[config.mk]
export PLATFORM = asap7
export DESIGN_NAME = grf_mp
export DESIGN_NICKNAME = d
export VERILOG_FILES = /design/src/rtl/grf_pkg.sv /design/src/rtl/grf_scoreboard.sv /design/src/rtl/grf_mp.sv
export SDC_FILE = /design/constraint.sdc
export NUM_CORES = 2
export LEC_CHECK = 0
export ABC_AREA = 1
export BUFFER_PORTS_ARGS = -buffer_cell BUFx2_ASAP7_75t_R
export CORE_MARGIN = 1
export CORE_UTILIZATION = 40
export CORNER = TC
export CTS_BUF_LIST = BUFx4_ASAP7_75t_R BUFx8_ASAP7_75t_R
export DETAILED_ROUTE_END_ITERATION = 16
export PLACE_DENSITY_LB_ADDON = 0.2
export SYNTH_ARGS = -nofsm -noshare
export SYNTH_HDL_FRONTEND = slang
export SYNTH_SLANG_ARGS = --single-unit
export TNS_END_PERCENT = 30
[constraint.sdc]
# times in ps, capacitances in fF
create_clock -name clk -period 1110 [get_ports clk]
set_clock_uncertainty 15 [all_clocks]
set_input_delay 222 -clock clk [delete_from_list [all_inputs] [get_ports clk]]
set_output_delay 222 -clock clk [all_outputs]
set_load 1 [all_outputs]
[src/rtl/grf_pkg.sv]
`default_nettype none
// ============================================================================
// Module   : grf_pkg
// Desc     : Shared types and default parameters for the grf_mp register file.
// Revision : 1.0 - initial release
// ============================================================================
package grf_pkg;

  localparam int C_DATA_W = 32;
  localparam int C_DEPTH  = 32;
  localparam int C_NRD    = 2;

  typedef enum logic [0:0] {
    CLEAR = 1'b0,
    READY = 1'b1
  } grf_state_t;

  // Address width never drops below one bit, even for tiny arrays.
  function automatic int grf_addr_w(input int depth);
    return (depth > 2) ? $clog2(depth) : 1;
  endfunction

endpackage
`default_nettype wire

[src/rtl/grf_scoreboard.sv]
`default_nettype none
// ============================================================================
// Module   : grf_scoreboard
// Desc     : Per-register pending bits with set/clear and per-read-port lookup.
// Revision : 1.0 - initial release
// ============================================================================
module grf_scoreboard
  import grf_pkg::*;
#(
  parameter int DEPTH  = C_DEPTH,
  parameter int NRD    = C_NRD,
  parameter int ADDR_W = grf_addr_w(C_DEPTH)
) (
  input  logic                  clk,
  input  logic                  reset,
  input  logic                  i_set,
  input  logic [ADDR_W-1:0]     i_set_addr,
  input  logic                  i_clr0,
  input  logic [ADDR_W-1:0]     i_clr0_addr,
  input  logic                  i_clr1,
  input  logic [ADDR_W-1:0]     i_clr1_addr,
  input  logic [NRD*ADDR_W-1:0] i_raddr,
  output logic [NRD-1:0]        o_rpend
);

  localparam logic [ADDR_W:0] C_DEPTH_X = (ADDR_W+1)'(DEPTH);

  logic [DEPTH-1:0] r_pend;
  logic [DEPTH-1:0] w_pend_nxt;

  // Callers only raise set/clear for in-range addresses; set is applied last so it wins.
  always_comb begin
    w_pend_nxt = r_pend;
    if (i_clr0) w_pend_nxt[i_clr0_addr] = 1'b0;
    if (i_clr1) w_pend_nxt[i_clr1_addr] = 1'b0;
    if (i_set)  w_pend_nxt[i_set_addr]  = 1'b1;
  end

  always_ff @(posedge clk) begin
    if (!reset) r_pend <= '0;
    else        r_pend <= w_pend_nxt;
  end

  generate
    for (genvar k = 0; k < NRD; k++) begin : g_rd
      logic [ADDR_W-1:0] w_ra;
      assign w_ra       = i_raddr[k*ADDR_W +: ADDR_W];
      assign o_rpend[k] = ({1'b0, w_ra} < C_DEPTH_X) ? r_pend[w_ra] : 1'b0;
    end
  endgenerate

endmodule
`default_nettype wire

[src/rtl/grf_mp.sv]
`default_nettype none
// ============================================================================
// Module   : grf_mp
// Desc     : Multi-read, dual-write register file with self-clearing init and
//            a pending-write scoreboard. Option GRF_BYPASS_EN adds same-cycle
//            write-to-read forwarding.
// Revision : 1.0 - initial release
// ============================================================================
module grf_mp
  import grf_pkg::*;
#(
  parameter  int DATA_W = C_DATA_W,
  parameter  int DEPTH  = C_DEPTH,
  parameter  int NRD    = C_NRD,
  localparam int ADDR_W = grf_addr_w(DEPTH)
) (
  input  logic                  clk,
  input  logic                  reset,
  output logic                  init_busy,
  input  logic                  we0,
  input  logic                  we1,
  input  logic [ADDR_W-1:0]     waddr0,
  input  logic [ADDR_W-1:0]     waddr1,
  input  logic [DATA_W-1:0]     wdata0,
  input  logic [DATA_W-1:0]     wdata1,
  input  logic [NRD*ADDR_W-1:0] raddr,
  output logic [NRD*DATA_W-1:0] rdata,
  output logic [NRD-1:0]        rpend,
  input  logic                  sb_set,
  input  logic [ADDR_W-1:0]     sb_addr
);

  localparam logic [ADDR_W:0]   C_DEPTH_X = (ADDR_W+1)'(DEPTH);
  localparam logic [ADDR_W-1:0] C_LAST    = ADDR_W'(DEPTH - 1);

  grf_state_t        r_state, w_state_nxt;
  logic [ADDR_W-1:0] r_clr_cnt, w_clr_cnt_nxt;
  logic [DATA_W-1:0] r_mem [DEPTH];

  logic              w_ready;
  logic              w_wr0, w_wr1, w_sb;
  logic [NRD-1:0]    w_sb_pend;

  function automatic logic in_range(input logic [ADDR_W-1:0] a);
    return (a != '0) && ({1'b0, a} < C_DEPTH_X);
  endfunction

  always_ff @(posedge clk) begin
    if (!reset) begin
      r_state   <= CLEAR;
      r_clr_cnt <= '0;
    end else begin
      r_state   <= w_state_nxt;
      r_clr_cnt <= w_clr_cnt_nxt;
    end
  end

  always_comb begin
    w_state_nxt   = r_state;
    w_clr_cnt_nxt = r_clr_cnt;
    case (r_state)
      CLEAR: begin
        w_clr_cnt_nxt = r_clr_cnt + ADDR_W'(1);
        if (r_clr_cnt == C_LAST) begin
          w_state_nxt   = READY;
          w_clr_cnt_nxt = '0;
        end
      end
      READY: begin
        w_state_nxt = READY;
      end
    endcase
  end

  // Holding reset low masks everything immediately, before the first edge lands.
  assign w_ready   = reset && (r_state == READY);
  assign init_busy = !w_ready;

  assign w_wr0 = w_ready && we0    && in_range(waddr0);
  assign w_wr1 = w_ready && we1    && in_range(waddr1);
  assign w_sb  = w_ready && sb_set && in_range(sb_addr);

  // Port 1 is written last so it wins a same-address collision.
  always_ff @(posedge clk) begin
    if (r_state == CLEAR) begin
      r_mem[r_clr_cnt] <= '0;
    end else begin
      if (w_wr0) r_mem[waddr0] <= wdata0;
      if (w_wr1) r_mem[waddr1] <= wdata1;
    end
  end

  grf_scoreboard #(
    .DEPTH  (DEPTH),
    .NRD    (NRD),
    .ADDR_W (ADDR_W)
  ) u_scoreboard (
    .clk         (clk),
    .reset       (reset),
    .i_set       (w_sb),
    .i_set_addr  (sb_addr),
    .i_clr0      (w_wr0),
    .i_clr0_addr (waddr0),
    .i_clr1      (w_wr1),
    .i_clr1_addr (waddr1),
    .i_raddr     (raddr),
    .o_rpend     (w_sb_pend)
  );

  generate
    for (genvar k = 0; k < NRD; k++) begin : g_rd
      logic [ADDR_W-1:0] w_ra;
      logic [DATA_W-1:0] w_data;
      logic              w_pend;

      assign w_ra = raddr[k*ADDR_W +: ADDR_W];

      always_comb begin
        w_data = '0;
        w_pend = 1'b0;
        if (w_ready && in_range(w_ra)) begin
          w_data = r_mem[w_ra];
          w_pend = w_sb_pend[k];
`ifdef GRF_BYPASS_EN
          if (w_wr1 && (waddr1 == w_ra)) begin
            w_data = wdata1;
            w_pend = w_sb && (sb_addr == w_ra);
          end else if (w_wr0 && (waddr0 == w_ra)) begin
            w_data = wdata0;
            w_pend = w_sb && (sb_addr == w_ra);
          end
`endif
        end
      end

      assign rdata[k*DATA_W +: DATA_W] = w_data;
      assign rpend[k]                  = w_pend;
    end
  endgenerate

endmodule
`default_nettype wire

==> results.tsv <==
stage	metric	value	unit
route	drt pass-1 iters	4	
critical_path	reg2reg start	r_state$_SDFF_PN0_	
synthesis	Synth top area share	24.56	%
global_route	vias in the first global route	89940	
synthesis	most common cell in the netlist	NAND2x1	
synthesis	top post-synthesis cells by count	NAND2x1, AO21x1, OAI21x1	
run_status	status	finished with violations	
timing	RSZ-0062 raised after global routing	false	
synthesis	xor/xnor share of the synthesized area	0	%
cts	H-tree Lvls	4	
pwr	worst vdd ir	808.1	µV
min_path	hold depth	1	
critical_path	crit-path max cell delay	98	ps
cells_and_area	final std cells w/o fill	11980	
synthesis	library cells used by synthesis	35	
cells_and_area	fraction of layout cells with a size suffix above 1	11.71	%
cells_and_area	Synth-to-Final Area Change	1.528	%
timing	final setup vio count	0	
min_path	Hold EP	r_mem[0][4]$_DFFE_PP_	
cts	setup repair bufs after CTS	0	
floorplan	Die Y	58.12	µm
critical_path	cells along the critical path	BUFx8, INVx4, NOR2x1, BUFx10, AO221x1, OAI21x1, NOR2x1, OAI21x1, AOI21x1, BUFx2	
critical_path	slowest cell on the critical path	INVx4	
placed_design	input/output buffers	160	
route	WL M2	16.09	mm
cts	number of CTS-inserted buffers	149	
route	Vias/cell	8.907	
timing	Worst slew margin	1.114	%
route	DR WL/cell	3.806	µm
critical_path	Crit path max-delay family	buffers and inverters	
synthesis	adder-cell share of the synthesized area	0	%
cts	CTS tree	done	
route	wire length on M4	6.338	mm
critical_path	Worst EP required	873	ps
timing	fmax	982.8	MHz
job	maxcap violations	2	
route	Starting DRT DRC Count	1750	
cts	cts hold-fix bufs	0	
timing	max-slew violation count	0	
timing	Worst-Margin Slew	316.4	ps
cells_and_area	fillers	16220	
floorplan	row count	207	
timing	setup TNS	0	ps
floorplan	Initial Util	40.21	%
cts	Clk Latency, worst-skew pair	124	ps
floorplan	chip width	58.12	µm
cts	root buffer cell	BUFx8	
global_route	largest net degree at the start of global routing	158	
min_path	worst hold start	r_mem[0][4]$_DFFE_PP_	
critical_path	reg2reg setup slack	426	ps
timing	Final WS setup	92.48	ps
placed_design	Inst Count DP	11740	
synthesis	largest family of logic cells by synthesized area	compound AO/OA/AOI/OAI gates	
timing	period utilisation layout	91.67	%
synthesis	cells after synthesis	11750	
route	# DRC	0	
route	ANT nets after route	0	
floorplan	IO Count	161	
floorplan	die area	3378	µm²
synthesis	most used flip-flop cell after synthesis	DFFHQNx1	
synthesis	Seq/Total Area, Yosys	24.56	%
cells_and_area	Reg area	309.4	µm²
synthesis	Syn Nets	11840	
synthesis	synthesized flop and latch total	1061	
critical_path	FF-to-FF End	r_mem[20][9]$_DFFE_PP_	
synthesis	asr flop ratio synth	0	%
critical_path	CP arrival	781	ps
critical_path	Setup CP Type	in2out	
cells_and_area	ant diodes	0	
route	routed length on M3	21.89	mm
global_route	All-Layer GR Usage	15.65	%
pwr	leak pwr	1212	nW
placed_design	Post-DP Area	1240	µm²
synthesis	YS warnings	1	
cells_and_area	Layout Nets	11360	
route	Vias	106700	
placed_design	Place WS	156.5	ps
route	Total Routed Length	45.59	mm
timing	final hold vios	0	
critical_path	Worst setup SP type	primary input	
global_route	total gr overflow	0	
floorplan	Core Box Area	3133	µm²
synthesis	Synth area leaders	DFFHQNx1, NAND2x1, OAI21x1	
synthesis	mean post-synth cell area	0.1072	µm²
cts	post_cts resized	0	
cts	Sink Count	1061	
synthesis	post-synth top area cell	DFFHQNx1	
cells_and_area	fin area	1279	µm²
cts	Worst-path clk slew	15	ps
pwr	Power Density	2057	nW/µm²
timing	crit path time final	1018	ps
min_path	HP Class	reg2reg	
critical_path	Crit Path Max Fanout	134	
placed_design	RePlAce Congestion	0.6204	
critical_path	Critical Path End Type	primary output	
cells_and_area	multi-input logic area	814.6	µm²
synthesis	mapped cell area	1260	µm²
run_status	failing checks	capacitance limit	
cts	CTS max path bufs	4	
global_route	first-pass GRT wire length	62.13	mm
synthesis	Compound-Gate Fraction of Synth Area	33.72	%
synthesis	Simple-Gate Fraction of Synth Area	30.94	%
critical_path	WP buf/inv	4	
critical_path	reg2reg path depth	10	
placed_design	Final HPWL DP	27.49	mm
placed cells by master (no fill, tap or decap), drive strengths merged, types with 131 or more instances in the layout:
cell type     n
NAND2      3252
AO21       1663
OAI21      1567
INV        1157
DFFHQN     1061
BUF         701
NOR2        657
OA21        361
AND3        246
AOI21       179
AND2        131
layout make-up:
| cell class | instances | area share (%) |
|---|---|---|
| clock buffers | 226 | 2.864 |
| clock inverters | 12 | 0.06270 |
| inverters | 1145 | 4.013 |
| multi-input cells | 8437 | 63.69 |
| flip-flops and latches | 1061 | 24.19 |
| well taps | 623 | 1.420 |
| repair buffers | 475 | 3.754 |
report_power, final:
group	internal, mW	switching (mW)	total (mW)
Clock	0.631	0.463	1.09
Sequential	1.14	0.000901	1.14
Combinational	0.132	0.266	0.399
Total	1.90	0.730	2.63
registers in the layout, indices dropped and copies added (netlist names):
| signal | flops |
|---|---|
| r_mem | 1024 |
| u_scoreboard.r_pend | 31 |
| r_clr_cnt | 5 |
| r_state | 1 |
metal layers:
metal	vias to the layer above	share of wire, %	global-route usage (%)
M7	-	0.0022	0
M6	2	0.015	0
M5	16	2.8	2.765
M4	832	14	4.687
M3	8833	48	32.16
M2	60120	35	36.37
M1	36890	-	-
how the worst max path moves through the flow:
stage	end	from	cells after the start
2_1_floorplan	rdata[32]	raddr[8]	9
3_3_place_gp	rdata[63]	raddr[5]	10
3_5_place_dp	rdata[63]	raddr[5]	10
4_1_cts	rdata[63]	raddr[5]	10
5_1_grt	rdata[63]	raddr[5]	10
6_report	rdata[36]	raddr[5]	10
logic make-up after synthesis:
logic type             Yosys count
AND/OR/NAND/NOR               4412
AO/OA/AOI/OAI                 4025
buffers and inverters         2249
flip-flops                    1061
stage by stage:
stage / hold slack, ps / util [%] / total power [mW]
6_report: 43.20 / 40.82 / 2.631
4_1_cts: 42.48 / 40.79 / 2.619
5_1_grt: 43.14 / 40.82 / 2.676
3_5_place_dp: 42.14 / 39.60 / 1.563
3_3_place_gp: 41.76 / 39.59 / 1.562
2_1_floorplan: 40.10 / - / 1.487
No activity file was read; power rests on OpenSTA's default activity.
